==> config.mk <==
export PLATFORM = ihp-sg13g2
export DESIGN_NAME = ctrl_src_arbiter
export DESIGN_NICKNAME = d
export VERILOG_FILES = /design/src/rtl/ctrl_arb_pkg.sv /design/src/rtl/arb_ms_timer.sv /design/src/rtl/ctrl_src_arbiter.sv
export SDC_FILE = /design/constraint.sdc
export NUM_CORES = 1
export LEC_CHECK = 0
export ABC_AREA = 1
export BUFFER_PORTS_ARGS = -buffer_cell sg13g2_buf_4
export CORE_MARGIN = 25
export CORE_UTILIZATION = 45
export CTS_CLUSTER_DIAMETER = 30
export DETAILED_ROUTE_END_ITERATION = 8
export HOLD_SLACK_MARGIN = 0.1
export PLACE_DENSITY_LB_ADDON = 0.12
export SLEW_MARGIN = 0
export SYNTH_ARGS = -nofsm -noshare
export SYNTH_HDL_FRONTEND = slang
export SYNTH_SLANG_ARGS = --single-unit
export TNS_END_PERCENT = 100
==> constraint.sdc <==
create_clock -name iClk -period 2.45 [get_ports iClk]
set_input_delay 0.1225 -clock iClk [delete_from_list [all_inputs] [get_ports iClk]]
set_output_delay 0.1225 -clock iClk [all_outputs]
set_load 0.02 [all_outputs]
==> src/rtl/ctrl_arb_pkg.sv <==
// Shared types for the PC/FPGA control-source arbiter.
// State encoding plus the clock-to-millisecond divider helper.
package ctrl_arb_pkg;

    typedef enum logic [1:0] {
        FPGA_OWN      = 2'd0,
        GUARD_TO_PC   = 2'd1,
        PC_OWN        = 2'd2,
        GUARD_TO_FPGA = 2'd3
    } arbState_t;

    // Cycles per millisecond, never below 1 so very slow sim clocks still tick.
    function automatic int msDiv(input int clkHz);
        return (clkHz / 1000 < 1) ? 1 : clkHz / 1000;
    endfunction

endpackage

==> src/rtl/arb_ms_timer.sv <==
// PC idle timer: 1 ms prescaler feeding a saturating ms counter, synchronous clear.
// oExpire is combinational and asserts on the tick that makes the count reach TIMEOUT_MS (0 disables).
module arb_ms_timer #(
    parameter int MS_DIV     = 100_000,
    parameter int TIMEOUT_MS = 5000
) (
    input  logic iClk,
    input  logic iRsn,
    input  logic iClr,
    output logic oExpire
);

    localparam int PW = (MS_DIV > 1) ? $clog2(MS_DIV) : 1;
    localparam int MW = (TIMEOUT_MS > 0) ? $clog2(TIMEOUT_MS + 1) : 1;

    logic [PW-1:0] prescCnt;
    logic [MW-1:0] msCnt;
    logic          msTick;

    assign msTick = (prescCnt == PW'(MS_DIV - 1));

    always_ff @(posedge iClk or negedge iRsn) begin
        if (!iRsn) begin
            prescCnt <= '0;
            msCnt    <= '0;
        end else if (iClr) begin
            prescCnt <= '0;
            msCnt    <= '0;
        end else begin
            prescCnt <= msTick ? '0 : prescCnt + PW'(1);
            if (msTick && msCnt != MW'(TIMEOUT_MS))
                msCnt <= msCnt + MW'(1);
        end
    end

    // Look ahead one tick so the owner FSM reacts on the very edge the count lands.
    assign oExpire = (TIMEOUT_MS != 0) && !iClr &&
                     ((msCnt == MW'(TIMEOUT_MS)) ||
                      (msTick && msCnt == MW'(TIMEOUT_MS - 1)));

endmodule

==> src/rtl/ctrl_src_arbiter.sv <==
// Selects PC or FPGA as owner of clock/sensor controls, blanking pulses for GUARD_CYC cycles on hand-over.
// Registered outputs, no backpressure; ARB_STICKY_PC_EN removes the PC idle timeout.
module ctrl_src_arbiter
    import ctrl_arb_pkg::*;
#(
    parameter int CLK_HZ        = 100_000_000,
    parameter int PC_TIMEOUT_MS = 5000,
    parameter int GUARD_CYC     = 16
) (
    input  logic       iClk,
    input  logic       iRsn,
    input  logic       iLock,
    input  logic       iPC_Set,
    input  logic [3:0] iPC_Mode,
    input  logic       iPC_Btn_U,
    input  logic       iPC_Btn_D,
    input  logic       iPC_Btn_L,
    input  logic       iPC_Btn_R,
    input  logic       iFPGA_Set,
    input  logic [3:0] iFPGA_Mode,
    input  logic       iFPGA_Btn_U,
    input  logic       iFPGA_Btn_D,
    input  logic       iFPGA_Btn_L,
    input  logic       iFPGA_Btn_R,
    output logic       oSel,
    output logic       oBlank,
    output logic       oOwner_Chg,
    output logic       oTimeout
);

    localparam int GW = (GUARD_CYC > 1) ? $clog2(GUARD_CYC) : 1;

    arbState_t     state, nextState;
    logic          armed;
    logic          pcSetQ, fpgaSetQ;
    logic [3:0]    pcModeQ, fpgaModeQ;
    logic          pcAct, fpgaAct;
    logic [GW-1:0] guardCnt;
    logic          guardDone;
    logic          timerExpire;
    logic          selNext, blankNext, chgNext, toNext;

    // The first cycle out of reset only seeds history, so held levels are not seen as activity.
    always_ff @(posedge iClk or negedge iRsn) begin
        if (!iRsn) begin
            armed     <= 1'b0;
            pcSetQ    <= 1'b0;
            pcModeQ   <= '0;
            fpgaSetQ  <= 1'b0;
            fpgaModeQ <= '0;
        end else begin
            armed     <= 1'b1;
            pcSetQ    <= iPC_Set;
            pcModeQ   <= iPC_Mode;
            fpgaSetQ  <= iFPGA_Set;
            fpgaModeQ <= iFPGA_Mode;
        end
    end

    assign pcAct   = armed & (iPC_Btn_U | iPC_Btn_D | iPC_Btn_L | iPC_Btn_R |
                              (iPC_Set != pcSetQ) | (iPC_Mode != pcModeQ));
    assign fpgaAct = armed & (iFPGA_Btn_U | iFPGA_Btn_D | iFPGA_Btn_L | iFPGA_Btn_R |
                              (iFPGA_Set != fpgaSetQ) | (iFPGA_Mode != fpgaModeQ));

`ifdef ARB_STICKY_PC_EN
    assign timerExpire = 1'b0;
`else
    logic timerClr;
    assign timerClr = (state != PC_OWN) | pcAct;

    arb_ms_timer #(
        .MS_DIV     (msDiv(CLK_HZ)),
        .TIMEOUT_MS (PC_TIMEOUT_MS)
    ) uMsTimer (
        .iClk    (iClk),
        .iRsn    (iRsn),
        .iClr    (timerClr),
        .oExpire (timerExpire)
    );
`endif

    always_ff @(posedge iClk or negedge iRsn) begin
        if (!iRsn)
            guardCnt <= '0;
        else if (nextState != state)
            guardCnt <= '0;
        else if (state == GUARD_TO_PC || state == GUARD_TO_FPGA)
            guardCnt <= guardCnt + GW'(1);
        else
            guardCnt <= '0;
    end

    assign guardDone = (guardCnt == GW'(GUARD_CYC - 1));

    always_ff @(posedge iClk or negedge iRsn) begin
        if (!iRsn)
            state <= FPGA_OWN;
        else
            state <= nextState;
    end

    always_comb begin
        nextState = state;
        case (state)
            FPGA_OWN:
                if (pcAct && !fpgaAct && !iLock)
                    nextState = GUARD_TO_PC;
            GUARD_TO_PC:
                if (fpgaAct || iLock)
                    nextState = FPGA_OWN;
                else if (guardDone)
                    nextState = PC_OWN;
            PC_OWN:
                if (fpgaAct || iLock || timerExpire)
                    nextState = GUARD_TO_FPGA;
            GUARD_TO_FPGA:
                if (guardDone)
                    nextState = FPGA_OWN;
            default:
                nextState = FPGA_OWN;
        endcase
    end

    always_comb begin
        selNext   = (nextState == GUARD_TO_PC) || (nextState == PC_OWN);
        blankNext = (nextState == GUARD_TO_PC) || (nextState == GUARD_TO_FPGA);
        chgNext   = ((state == GUARD_TO_PC)   && (nextState == PC_OWN)) ||
                    ((state == GUARD_TO_FPGA) && (nextState == FPGA_OWN));
`ifdef ARB_STICKY_PC_EN
        toNext    = 1'b0;
`else
        toNext    = (state == PC_OWN) && (nextState == GUARD_TO_FPGA) &&
                    !fpgaAct && !iLock;
`endif
    end

    always_ff @(posedge iClk or negedge iRsn) begin
        if (!iRsn) begin
            oSel       <= 1'b0;
            oBlank     <= 1'b0;
            oOwner_Chg <= 1'b0;
            oTimeout   <= 1'b0;
        end else begin
            oSel       <= selNext;
            oBlank     <= blankNext;
            oOwner_Chg <= chgNext;
            oTimeout   <= toNext;
        end
    end

endmodule

; Word level (Yosys, flattened, before mapping)
; Index checks and enable logic that the tools add are counted.
[word_totals]
register_bits = 51
input_bits = 21
output_inout_bits = 4
elab_cells = 81
[op_classes]
addsub = 3
eq_ne = 17
muxes = 12
bitwise_logic = 13
n_reduce_logical = 23
[op_table]
columns = operator, count
row1 = $mux W17, 2
row2 = $eq A13 B13 Y1 const B, 2
row3 = $mux W13, 2
row4 = $add A17 B1 Y17 const B, 1
row5 = $eq A17 B17 Y1 const B, 1
row6 = $add A13 B1 Y13 const B, 1
row7 = $ne A13 B13 Y1 const B, 1
row8 = $or A1 B1 Y1, 11
row9 = $logic_and A1 B1 Y1, 10
row10 = $mux W2, 5
row11 = $eq A2 B2 Y1 const B, 4
row12 = $mux W4, 2
row13 = $ne A4 B4 Y1, 2
row14 = $pmux W2 S4, 1
row15 = $logic_or A1 B1 Y1, 7
row16 = $add A4 B1 Y4 const B, 1
row17 = $eq A2 B1 Y1 const B, 2
row18 = $eq A4 B4 Y1 const B, 1
row19 = $logic_not A2 Y1, 2
row20 = $logic_not A1 Y1, 3
row21 = $and A1 B1 Y1, 2
row22 = $ne A1 B1 Y1, 2
row23 = $ne A2 B2 Y1, 1
row24 = $ne A2 B2 Y1 const B, 1
row25 = $reduce_bool A2 Y1, 1

; Longest topological paths before layout
; Gate-level depths: netlist (run 1).
[logic_depth]
ltp_word = 16
depth_mapped = 15
ltp_nobuf = 15

; Hierarchy
; A second synthesis (run 1) with hierarchy kept.
[hier_totals]
cells_unflattened = 262
hier_area_um2 = 4222.1
[modules_own_cells]
columns = module, instances, cells_each, area_per_inst_um2, seq_area_each_um2
row1 = arb_ms_timer, 1, 167, 2609.1, 1469.7
row2 = ctrl_src_arbiter, 1, 95, 1613.0, 979.8

; Least setup slack after synthesis (run 1)
; No wires, ideal clock.
[synth_timing]
path_kind = reg2reg
startpoint = reg uMsTimer.prescCnt[0]
endpoint = reg uMsTimer.prescCnt[16]
setup_time_ns = 0.119
arrival_time_ns = 1.204
required_ns = 2.331
path_slack_ns = 1.127
stages_incl_launch_ff = 10
path_buffers = 0
synth_period_minus_slack_ns = 1.323
cell_sequence = dfrbpq_1 > nand2_2 > nor3_2 > nand4_1 > nor3_2 > nand4_1 > nor3_2 > nand2_2 > nand2b_2 > nor2b_2
[synth_via]
elab_chain_len = 3
word_cells_on_any_way = 4
cone_classes = 1 x add/sub / 1 x eq/ne / 2 x mux
[synth_rtl]
columns = item, line_no
row1 = start: declaration, arb_ms_timer.sv:16  ; logic [PW-1:0] prescCnt;
row2 = start signal: assignment, arb_ms_timer.sv:30  ; prescCnt <= msTick ? '0 : prescCnt + PW'(1);
row3 = $add A17 B1 Y17 or $eq A17 B17 Y1 (tied branches), "arb_ms_timer.sv:30, arb_ms_timer.sv:20"
row4 = $mux W17 (*), arb_ms_timer.sv:30
row5 = $mux W17 (*), arb_ms_timer.sv:26  ; end else if (iClr) begin
; Every way passes the cells marked *; elsewhere a longest branch is shown, timed or not.
; A chain may end at the register's enable or synchronous reset.

; Worst setup path after layout (run 1)
[layout_timing]
startpoint = in iPC_Mode[3]
endpoint = reg uMsTimer.msCnt[5]
[layout_via]
elab_chain_len = 5
word_cells_on_any_way = 6
cone_classes = 1 x eq/ne / 1 x mux / 3 x bitwise / 1 x reduce/logical
[layout_rtl]
columns = item, line_no
row1 = start: declaration, ctrl_src_arbiter.sv:14  ; input logic [3:0] iPC_Mode,
row2 = $ne A4 B4 Y1 (*), ctrl_src_arbiter.sv:61  ; (iPC_Set != pcSetQ) | (iPC_Mode != pcModeQ));
row3 = $or A1 B1 Y1 (*), ctrl_src_arbiter.sv:61
row4 = $and A1 B1 Y1 (*), ctrl_src_arbiter.sv:60  ; assign pcAct = armed & (iPC_Btn_U | iPC_Btn_D | iPC_Btn_L | iPC_Btn_R |
row5 = $or A1 B1 Y1 (*), ctrl_src_arbiter.sv:69  ; assign timerClr = (state != PC_OWN) | pcAct;
row6 = $mux W13 or $reduce_bool A2 Y1 (tied branches), --
row7 = end signal: assignment, arb_ms_timer.sv:32  ; msCnt <= msCnt + MW'(1);
row8 = end: declaration, arb_ms_timer.sv:17  ; logic [MW-1:0] msCnt;
; Marks and branches as above.

==> metrics.txt, run 1 <==
status complete, no violations; CP Class input port to flop; post-route ant nets 0; Cells on Worst Hold Path 3; DR WL Metal4 72 um; num ports 25; largest net degree at the start of global routing 9; Final Core Density 54.8%; Buffers on Ports 24; dpl hpwl 4.86 mm; Reg2Reg Depth 10; PwrDens 299 mW/mm^2; Crit path arrival time between 1.5 and 2 ns; DIE AREA between 0.02 and 0.025 mm^2; clock skew a little over 0.006 ns; hold buffer count at CTS 11; FF-to-FF End uMsTimer.msCnt[6]; GRT Residual Overflow 0; share of layout cells above drive strength 1 15.2%; H-tree levels 3; max-slew violation count 0; clock sink count 50; internal reg-to-reg setup slack between 0.8 and 0.9 ns; Metal4 Use GR 0%; # Taps 0; Worst Hold End oTimeout; Worst Setup End Kind flop; clk slew on worst S/H paths 0.05 ns; First-pass DRT Iterations 4; Placer Congestion 0.470; Worst EP required 2.57 ns; Synth-to-Final Area Change 18.2%; CTS tree built; routed length on Metal2 ~3.7 mm; Pleak ~280 nW; CP startpoint kind input port; Placed Instance Area 0.00463 mm^2; Peak VDD IR between 2 and 2.5 mV; Fmax achieved just over 0.6 GHz; Final period util 66.2%; Critical Path Fanout Max 8; Worst-Skew Late Latency around 0.23 ns; RSZ-0062 raised after global routing no; CTS max path bufs 2; register area 0.00245 mm^2; num rows 25; initial antenna violation count 0; TNS Setup 0 ns; detailed router's first-iteration violation count 112; Setup Viol. Count Final 0; min Tclk post-route 1.62 ns; most crowded layer after global routing Metal2; syn nets between 200 and 300; chip height 147 um; NetSw 0.203 mW; Metal2 Use GR about an eighth; sequential element share of the synthesized area between 50% and 60%; Slew HR 90.5%; post-DR wirelength/cell 20.1 um; nets@finish 333; Hold Vio Cnt, Final 0; Int Pwr between 1 and 1.5 mW; multi-input logic area 0.00155 mm^2; Vias 1749; Hold Crit Class input port to flop; post-synth top area cell dfrbpq_1; Via-to-Cell Ratio 5.53; post-synthesis area per instance 16.4 um^2; Logic pwr share 4.0%; Diodes inserted 0; Metal3 usage 6.60%; Post-Syn Area 0.00421 mm^2; R2R Path Start uMsTimer.prescCnt[9]; Post-CTS Resized 0; Worst-Margin Slew around 0.24 ns; Power Total 1.48 mW; post-synthesis instance total ~260; CTS root buf buf_4; Yosys cell types 26; Initial Util 46.4%; postcts setup bufs 0; Tot GR Track Use 4.50%; drt total wl 6.35 mm; Flop pwr share 74.5%; first-pass GRT wire length around 11 mm; CTS buffer count 9; number of global-route vias before repair 1877; Syn. warnings 1; Clock Power Share 21.5%; Finished Cell Area about 0.0050 mm^2; chip width 147 um; #FFs+latches synth 50; top cells by area, synth dfrbpq_1, nor2_1, nor3_1, nand2_1, inv_1; Core Region a little over 0.009 mm^2; hold wc startpoint iLock; Fillers 513; Sw Share 13.7%; # DRC 0; Metal3 WL post-DR 2.60 mm; final hold slack 0.168 ns; max-fanout violation count 0; Max-Cap Viols 0; post-synth top area share 58.2%
## logic make-up after synthesis
logic type      Yosys count  synth area share (%)
other cells               1                 0.172
simple gates            134                  27.6
compound gates           25                  5.74
flops                    50                  58.2
xor+xnor                 10                  3.45
buf+inv                  36                  4.79
## cells in the final DEF, fill, tap and decap left out
master	instances
inv_1	39
nor2b_1	5
xor2_1	4
nor3_2	3
buf_4	33
dfrbpq_1	50
dlygate4sd3_1	11
and3_1	1
nand3_1	13
nand3b_1	1
nand2_1	27
nor2_2	2
o21ai_1	10
a21o_1	1
xnor2_1	6
nand2_2	7
nand2b_1	3
nand2b_2	1
buf_1	12
nand4_1	5
nor2_1	40
tiehi	1
nor4_1	3
a21oi_1	12
a221oi_1	2
inv_2	1
nor2b_2	1
nor3_1	22
## state kept, by name (all words and copies together) (netlist names)
register and cells:
armed 1, fpgaModeQ 4, fpgaSetQ 1, guardCnt 4
oOwner_Chg 1, oSel 1, oTimeout 1, pcModeQ 4
pcSetQ 1, state 2, uMsTimer.msCnt 13, uMsTimer.prescCnt 17
## final cells by class
cell class	count	share of cell area [%]
Clock buffer	9	2.63
Multi-Input combinational cell	169	31.2
Timing Repair Buffer	47	12.4
Tie cell	1	0.146
Sequential cell	50	49.3
Inverter	34	3.76
Clock inverter	6	0.657
## cells in the mapped netlist, drive strengths merged
library cell,count
and3,1
buf,2
nor4,3
xnor2,6
nand3b,1
nand3,13
tiehi,1
xor2,4
dfrbpq,50
nor3,25
a21oi,12
a21o,1
a221oi,2
inv,34
nor2b,6
nor2,42
nand2,34
nand4,5
nand2b,4
o21ai,10
## metal layers
metal   share of wire [%]  vias up
Metal5                  0        -
Metal4                1.1        0
Metal3                 41       10
Metal2                 58      752
Metal1                  -      987
## stage by stage
stage | cells | setup slack [ns]
after floorplan | 256 | 1.13
after global placement | 290 | 0.875
after detailed placement | 290 | 0.874
after CTS | 316 | 0.846
after global routing | 316 | 0.652
final | 316 | 0.828
## worst max path at each step
stage               cells past startpoint                    end  slack [ns]                  from
detailed placement                      9  uMsTimer.prescCnt[16]        0.87  uMsTimer.prescCnt[0]
global placement                       15     uMsTimer.msCnt[12]        0.88     uMsTimer.msCnt[0]
finish                                 14      uMsTimer.msCnt[5]        0.83           iPC_Mode[3]
floorplan                               9  uMsTimer.prescCnt[16]        1.13  uMsTimer.prescCnt[0]
global route                           14      uMsTimer.msCnt[5]        0.65           iPC_Mode[3]
CTS                                    14      uMsTimer.msCnt[5]        0.85           iPC_Mode[3]
## power groups by stage
stage / sequential (mW) / clock (mW) / combinational (mW)
floorplan: 1.12 / 0 / 0.0127
global placement: 1.12 / 0 / 0.0487
detailed placement: 1.12 / 0 / 0.0492
CTS: 1.11 / 0.332 / 0.0602
global route: 1.10 / 0.365 / 0.0656
finish: 1.11 / 0.319 / 0.0594
## worst max-delay path, cell delays in order
cell           delay [ns]
dlygate4sd3_1        0.36
buf_4                0.08
nor2b_1              0.07
nor3_1               0.12
nand4_1              0.14
nand2_1              0.13
nand2_2              0.09
inv_2                0.07
nand2_2              0.07
buf_1                0.13
buf_1                0.16
nand2b_1             0.08
nand2_1              0.06
nor2_1               0.05
Note: power is estimated with default switching activity, not from simulation.
==> run 2: changes to the inputs <==
--- a/config.mk
+++ b/config.mk
@@ -5,7 +5,7 @@
 export SDC_FILE = /design/constraint.sdc
 export NUM_CORES = 1
 export LEC_CHECK = 0
-export ABC_AREA = 1
+export ABC_AREA = 0
 export BUFFER_PORTS_ARGS = -buffer_cell sg13g2_buf_4
 export CORE_MARGIN = 25
 export CORE_UTILIZATION = 45
==> constraint.sdc (replaced) <==
create_clock -name iClk -period 1.5 [get_ports iClk]
set_input_delay 0.075 -clock iClk [delete_from_list [all_inputs] [get_ports iClk]]
set_output_delay 0.075 -clock iClk [all_outputs]
set_load 0.02 [all_outputs]
==> metrics.txt, run 2 <==
clock sink count 50 (unchanged); DIE AREA 0.0215 mm^2 (about the same); CP Class flop to flop (was input port to flop); post-DR wirelength/cell 22.5 um (was 20.1 um); #FFs+latches synth 50 (unchanged); initial antenna violation count 0 (unchanged); Worst Setup End Kind flop (unchanged); dpl ws 0.0588 ns (was 0.874 ns); first-pass GRT wire length 10.6 mm (was 10.9 mm); most frequent cell after synthesis dfrbpq_1 (unchanged); Core Region 0.00907 mm^2 (unchanged); max-slew violation count 0 (unchanged); Buffers on Ports 24 (unchanged); post-synthesis instance total 220 (was 256); Int Pwr 2.10 mW (was 1.28 mW); RSZ-0062 raised after global routing no (unchanged); First-pass DRT Iterations 4 (unchanged); # Taps 0 (unchanged); Post-synth top flop dfrbpq_1 (unchanged); Pleak 275 nW (was 277 nW); multi-input logic area 0.00169 mm^2 (was 0.00155 mm^2); CTS root buf buf_4 (unchanged); clk slew on worst S/H paths 0.05 ns (about the same); Top Registers uMsTimer.prescCnt: 17 flops, uMsTimer.msCnt: 13 flops (unchanged); number of global-route vias before repair 1776 (was 1877); detailed router's first-iteration violation count 76 (was 112); num rows 25 (unchanged); TNS Setup 0 ns (unchanged); Commonest cells post-synth dfrbpq_1, nor2_1, xor2_1 (was dfrbpq_1, nor2_1, inv_1); Sw Share 14.1% (was 13.7%); Final period util approximately 93%; Critical-path top delay cell and4_2 (was dlygate4sd3_1); Via-to-Cell Ratio 5.73 (was 5.53); CTS buffer count 9 (unchanged); Placer Congestion 0.520 (was 0.470); Setup Viol. Count Final 0 (unchanged); Crit path arrival time 1.51 ns (was 1.74 ns); Tot GR Track Use 4.36% (was 4.50%); CTS tree built (unchanged); commonest non-fill, non-tap cell in the layout dfrbpq_1 (unchanged); Synth-to-Final Area Change 19.5% (was 18.2%); post-synthesis area per instance 19.1 um^2 (was 16.4 um^2); Critical Path Fanout Max 5 (was 8); Syn. warnings 1 (unchanged); Hold Vio Cnt, Final 0 (unchanged); chip width 147 um (about the same); CP most frequent cell buf_1; Slew HR 88.9% (was 90.5%); chip height 147 um (about the same); largest net degree at the start of global routing 9 (unchanged); status complete, no violations (unchanged); CP startpoint kind flop (was input port); Fmax achieved 0.718 GHz; # DRC 0 (unchanged); Logic pwr share 4.2% (was 4.0%); H-tree levels 3 (unchanged); NetSw 0.345 mW (was 0.203 mW); Max-Cap Viols 0 (unchanged); PwrDens 486 mW/mm^2 (was 299 mW/mm^2); Vias 1639 (was 1749); Worst-Skew Late Latency 0.24 ns (was 0.23 ns); Peak VDD IR 8.21 mV (was 2.38 mV); Post-Syn Area 0.00421 mm^2 (about the same); Diodes inserted 0 (unchanged); critical path cell sequence and4_2 -> nand4_1 -> buf_1 -> nor4_1 -> buf_1 -> nand3_1 -> xor2_1 -> nor2_1 (was dlygate4sd3_1 -> buf_4 -> nor2b_1 -> nor3_1 -> nand4_1 -> nand2_1 -> nand2_2 -> inv_2 -> nand2_2 -> buf_1 -> buf_1 -> nand2b_1 -> nand2_1 -> nor2_1); Flop pwr share 74.0% (was 74.5%); Top delay family on crit path simple AND/OR/NAND/NOR gates (unchanged); CTS max path bufs 2 (unchanged); num ports 25 (unchanged); min Tclk post-route 1.39 ns; most frequent cells in the layout dfrbpq_1, nor2_1, buf_4, xor2_1, xnor2_1 (was dfrbpq_1, nor2_1, inv_1, buf_4, nand2_1); Clock Power Share 21.7% (was 21.5%); nets@finish 303 (was 333); dpl hpwl 4.71 mm (was 4.86 mm); share of layout cells above drive strength 1 13.3% (was 15.2%); max-fanout violation count 0 (unchanged); register area 0.00245 mm^2 (unchanged); post-synth top area cell dfrbpq_1 (unchanged); Yosys cell types 26 (unchanged); post-route ant nets 0 (unchanged); GRT Residual Overflow 0 (unchanged); post-synth top area share 58.2% (about the same); Fillers 497 (was 513); Final Core Density 55.4% (was 54.8%); top cells by area, synth dfrbpq_1, xor2_1, xnor2_1, nor2_1, nand4_1 (was dfrbpq_1, nor2_1, nor3_1, nand2_1, inv_1); sequential element share of the synthesized area 58.2% (about the same); Worst EP required 1.61 ns (was 2.57 ns); drt total wl 6.42 mm (was 6.35 mm); Worst-Margin Slew 0.278 ns (was 0.238 ns); setup ws final 0.106 ns (was 0.828 ns); Initial Util 46.4% (about the same); slowest stage delay, CP 0.23 ns (was 0.36 ns); Hold Crit Class input port to flop (unchanged); syn nets 241 (was 277); Largest Register uMsTimer.prescCnt (unchanged); max reg flops 17 (unchanged); Worst Path Buf+Inv 2 (was 5); clock skew 0.00784 ns (was 0.00621 ns)
==> run 2: cells by family after synthesis <==
family / Yosys count / share of synthesized area, %
and+or+nand+nor: 106 / 22.8
DFF: 50 / 58.2
xor gates and xnor gates: 43 / 14.8
AOI/OAI and AO/OA: 10 / 2.59
buffers and inverters: 10 / 1.47
other: 1 / 0.172
==> run 2: repair_timing <==
action                                 CTS  global route
setup endpoints to repair                0             5
endpoints found under the hold margin   15             0
setup buffers                            0             2
resized for setup                        0             0
hold buffers                            12             0
==> run 2: stage by stage <==
step	hold WS, ns	cells	total power, mW	instance area, um^2
global route	0.210	286	2.52	5030
global placement	0.173	257	1.92	4650
finish	0.202	286	2.44	5030
floorplan	0.107	220	1.86	4210
CTS	0.192	284	2.46	5010
detailed placement	0.174	257	1.92	4650
==> run 2: worst register-to-register path, delay by kind of cell, from the launching register on <==
kind | cells | stage delay [ns]
and+or+nand+nor | 5 | 0.66
xor gates and xnor gates | 1 | 0.11
buffers and inverters | 2 | 0.27
DFF | 1 | 0.22
==> run 2: power by group through the flow <==
stage | Sequential [mW] | Clock, mW | Combinational (mW)
floorplan | 1.84 | 0 | 0.0222
global placement | 1.83 | 0 | 0.0831
detailed placement | 1.83 | 0 | 0.0843
CTS | 1.81 | 0.548 | 0.104
global route | 1.81 | 0.597 | 0.113
finish | 1.81 | 0.531 | 0.104
==> run 2: layout make-up <==
type | count | share of cell area, %
multi-input combinational | 159 | 33.6
sequential | 50 | 48.7
tie | 1 | 0.144
clock buffer | 9 | 2.60
inverter | 6 | 0.649
clock inverter | 6 | 0.649
timing repair buffer | 55 | 13.6
==> run 2: metal layers <==
metal / global-route usage [%] / wire length (um) / vias to the layer above
Metal5: 0 / 0 / -
Metal4: 0 / 42 / 0
Metal3: 6.64 / 2740 / 10
Metal1: - / - / 906
Metal2: 11.3 / 3640 / 723
==> run 2: final timing paths <==
path | from | to | slack [ns] | cells after the start
min reg2reg | guardCnt[0] | guardCnt[0] | 0.29 | 1
max in group asynchronous | iRsn | uMsTimer.msCnt[9] | 0.64 | 4
min | iFPGA_Btn_D | oOwner_Chg | 0.20 | 5
min in group asynchronous | iRsn | uMsTimer.prescCnt[4] | 0.40 | 2
max reg2reg | uMsTimer.prescCnt[1] | uMsTimer.msCnt[9] | 0.11 | 8
max | uMsTimer.prescCnt[1] | uMsTimer.msCnt[9] | 0.11 | 8
==> run 3: changes to the inputs <==
--- a/config.mk
+++ b/config.mk
@@ -12,9 +12,10 @@
 export CTS_CLUSTER_DIAMETER = 30
 export DETAILED_ROUTE_END_ITERATION = 8
 export HOLD_SLACK_MARGIN = 0.1
-export PLACE_DENSITY_LB_ADDON = 0.12
+export PLACE_DENSITY_LB_ADDON = 0.3
 export SLEW_MARGIN = 0
 export SYNTH_ARGS = -nofsm -noshare
 export SYNTH_HDL_FRONTEND = slang
+export SYNTH_HIERARCHICAL = 1
 export SYNTH_SLANG_ARGS = --single-unit
 export TNS_END_PERCENT = 100
==> metrics.txt, run 3 <==
num ports 25 (unchanged); post-synthesis area per instance 18.5 um^2 (was 19.1 um^2); Worst Setup End Kind flop (unchanged); Core Region 0.00921 mm^2 (was 0.00907 mm^2); Yosys cell types 31 (was 26); Worst-Skew Late Latency 0.23 ns (was 0.24 ns); Critical-path top delay cell dlygate4sd3_1 (was and4_2); initial antenna violation count 0 (unchanged); Buffers on Ports 24 (unchanged); Tot GR Track Use 4.51% (was 4.36%); most frequent cell after synthesis dfrbpq_1 (unchanged); top cells by area, synth dfrbpq_1, xor2_1, nor2_1, xnor2_1, a21oi_1 (was dfrbpq_1, xor2_1, xnor2_1, nor2_1, nand4_1); fin cells 297 (was 286); H-tree levels 3 (unchanged); Int Pwr 2.09 mW (was 2.10 mW); post-synthesis instance total 234 (was 220); clk slew on worst S/H paths 0.05 ns (about the same); nets@finish 314 (was 303); Diodes inserted 0 (unchanged); first-pass GRT wire length 11.1 mm (was 10.6 mm); # Taps 0 (unchanged); Peak VDD IR 3.87 mV (was 8.21 mV); CTS buffer count 9 (unchanged); Final period util 94.7% (was 92.9%); Largest Register uMsTimer/prescCnt (was uMsTimer.prescCnt); TNS Setup 0 ns (unchanged); Logic pwr share 4.2% (about the same); largest net degree at the start of global routing 9 (unchanged); max-fanout violation count 0 (unchanged); critical path cell sequence dlygate4sd3_1 -> buf_4 -> xor2_1 -> nor4_2 -> a21oi_1 -> nand2b_1 -> inv_1 -> nand4_1 -> or2_1 -> a21oi_1 -> nand2b_1 -> o21ai_1 -> a21oi_1 (was and4_2 -> nand4_1 -> buf_1 -> nor4_1 -> buf_1 -> nand3_1 -> xor2_1 -> nor2_1); slowest stage delay, CP 0.36 ns (was 0.23 ns); DP Cell Count 271 (was 257); chip width 148 um (was 147 um); Post-Syn Area 0.00434 mm^2 (was 0.00421 mm^2); post-route ant nets 0 (unchanged); max reg flops 17 (unchanged); multi-input logic area 0.00176 mm^2 (was 0.00169 mm^2); post-synth top area share 56.5% (was 58.2%); CTS max path bufs 2 (unchanged); share of layout cells above drive strength 1 14.5% (was 13.3%); R2R Path Start uMsTimer/prescCnt[1] (was uMsTimer.prescCnt[1]); PwrDens 477 mW/mm^2 (was 486 mW/mm^2); # DRC 0 (unchanged); Fmax achieved 0.704 GHz (was 0.718 GHz); NetSw 0.339 mW (was 0.345 mW); post-DR wirelength/cell 22.4 um (was 22.5 um); Flop pwr share 74.3% (was 74.0%); CTS root buf buf_4 (unchanged); post-synth top area cell dfrbpq_1 (unchanged); Worst EP required 1.61 ns (about the same); detailed router's first-iteration violation count 84 (was 76); Vias 1758 (was 1639); dpl hpwl 4.86 mm (was 4.71 mm); Initial Util 47.1% (was 46.4%); Worst Hold End oSel (was oOwner_Chg); Hold Crit Class input port to flop (unchanged); drt total wl 6.66 mm (was 6.42 mm); Top delay family on crit path simple AND/OR/NAND/NOR gates (unchanged); hold wc startpoint iLock (was iFPGA_Btn_D); Slew HR 87.6% (was 88.9%); Sw Share 13.9% (was 14.1%); Synth-to-Final Area Change 17.7% (was 19.5%); FF-to-FF End oBlank (was uMsTimer.msCnt[9]); Hold Vio Cnt, Final 0 (unchanged); Worst Path Buf+Inv 3 (was 2); RSZ-0062 raised after global routing no (unchanged); commonest non-fill, non-tap cell in the layout dfrbpq_1 (unchanged); status complete, no violations (unchanged); Max-Cap Viols 0 (unchanged); Top Registers uMsTimer/prescCnt: 17 flops, uMsTimer/msCnt: 13 flops (was uMsTimer.prescCnt: 17 flops, uMsTimer.msCnt: 13 flops); Worst-Margin Slew 0.311 ns (was 0.278 ns); clock skew 0.00439 ns (was 0.00784 ns); num rows 25 (unchanged); CP startpoint kind input port (was flop); GRT Residual Overflow 0 (unchanged); Syn. warnings 4 (was 1); Reg2Reg Depth 8 (unchanged); DIE AREA 0.0220 mm^2 (was 0.0215 mm^2); First-pass DRT Iterations 4 (unchanged); clock sink count 50 (unchanged); CP most frequent cell a21oi_1 (was buf_1); CTS tree built (unchanged); CP Class input port to flop (was flop to flop); Post-synth top flop dfrbpq_1 (unchanged); sequential element share of the synthesized area 56.5% (was 58.2%); most frequent cells in the layout dfrbpq_1, buf_4, nor2_1, xor2_1, buf_1 (was dfrbpq_1, nor2_1, buf_4, xor2_1, xnor2_1); Commonest cells post-synth dfrbpq_1, nor2_1, xor2_1 (unchanged); max-slew violation count 0 (unchanged); Final Core Density 55.4% (about the same); Pleak 280 nW (was 275 nW); Critical Path Fanout Max 2 (was 5); chip height 148 um (was 147 um); syn nets 255 (was 241); number of global-route vias before repair 1902 (was 1776); Clock Power Share 21.5% (was 21.7%); postcts setup bufs 0 (unchanged); Cells on Worst Hold Path 4 (was 5); #FFs+latches synth 50 (unchanged); Setup Viol. Count Final 0 (unchanged); register area 0.00245 mm^2 (unchanged); Crit path arrival time 1.53 ns (was 1.51 ns); Placer Congestion 0.512 (was 0.520); internal reg-to-reg setup slack 0.12 ns (was 0.11 ns); Via-to-Cell Ratio 5.92 (was 5.73); min Tclk post-route 1.42 ns (was 1.39 ns); Fillers 508 (was 497)
-- run 3: cell types whose count changed in the layout (fill, tap and decap cells not counted), sizes merged, moves of 3 or more --
cell   previous run  this run
a21oi             2        17
nor2             41        27
or3               0        10
o21ai             4        13
xnor2            21        13
inv              12        16
nand2            12        16
nor3              3         7
xor2             22        18
and3              5         2
nand4             9         6
nor2b             4         1
-- run 3: worst max path at each step --
stage	slack (ns)	from	end	depth (start not counted)
after global routing	0.01	uMsTimer/prescCnt[7]	uMsTimer/msCnt[2]	7
after detailed placement	0.02	iPC_Btn_D	oBlank	12
after floorplan	0.02	iPC_Btn_D	oBlank	12
after CTS	0.03	iPC_Mode[2]	oBlank	13
after global placement	0.05	iPC_Btn_D	oBlank	12
final	0.08	iPC_Mode[2]	oBlank	13
-- run 3: cells by family (layout without fill, tap and decap cells) --
| family | count (synthesis) | after routing | synth area share, % |
|---|---|---|---|
| AOI/OAI and AO/OA | 33 | 33 | 7.32 |
| other | 1 | 1 | 0.167 |
| buffers and inverters | 16 | 79 | 3.01 |
| and+or+nand+nor | 103 | 103 | 22.7 |
| DFF | 50 | 50 | 56.5 |
| xor gates and xnor gates | 31 | 31 | 10.4 |
-- run 3: layout make-up --
| type | instances | area share [%] |
|---|---|---|
| clock buffers | 9 | 2.56 |
| tie cells | 1 | 0.142 |
| inverters | 10 | 1.10 |
| repair buffers | 54 | 13.1 |
| multi-input cells | 167 | 34.5 |
| clock inverters | 6 | 0.640 |
| flip-flops and latches | 50 | 48.0 |
-- run 3: stage by stage --
stage | worst slack, ns | power (mW) | cell area, um^2 | hold WS [ns]
after floorplan | 0.0180 | 1.86 | 4340 | 0.107
after global placement | 0.0516 | 1.91 | 4750 | 0.173
after detailed placement | 0.0164 | 1.92 | 4750 | 0.173
after CTS | 0.0273 | 2.46 | 5090 | 0.269
after global routing | 0.0102 | 2.52 | 5110 | 0.275
final | 0.0802 | 2.43 | 5110 | 0.281
-- run 3: power groups by stage --
| stage | logic [mW] | registers [mW] | clock network (mW) |
|---|---|---|---|
| after floorplan | 0.0230 | 1.83 | 0 |
| after global placement | 0.0822 | 1.83 | 0 |
| after detailed placement | 0.0838 | 1.83 | 0 |
| after CTS | 0.101 | 1.81 | 0.548 |
| after global routing | 0.111 | 1.81 | 0.600 |
| final | 0.102 | 1.81 | 0.524 |
-- run 3: per-layer routing --
layer	vias up	routed length (um)	global-route usage (%)
Metal5	-	0	0
Metal4	0	143	0
Metal3	19	3060	7.07
Metal2	771	3450	11.5
Metal1	968	-	-
-- run 3: worst register-to-register path: stages (launching register included) --
cell,delay (ns)
dfrbpq_1,0.22
and4_2,0.20
and2_1,0.17
nand3_1,0.12
or3_2,0.21
a21oi_1,0.11
nand2b_1,0.10
o21ai_1,0.06
a21oi_1,0.07
-- run 3: repair_timing --
action / 4_1_cts / 5_1_grt
hold endpoints to repair: 12 / 0
hold buffers: 11 / 0
gates resized for setup: 0 / 1
endpoints found under the setup margin: 0 / 6
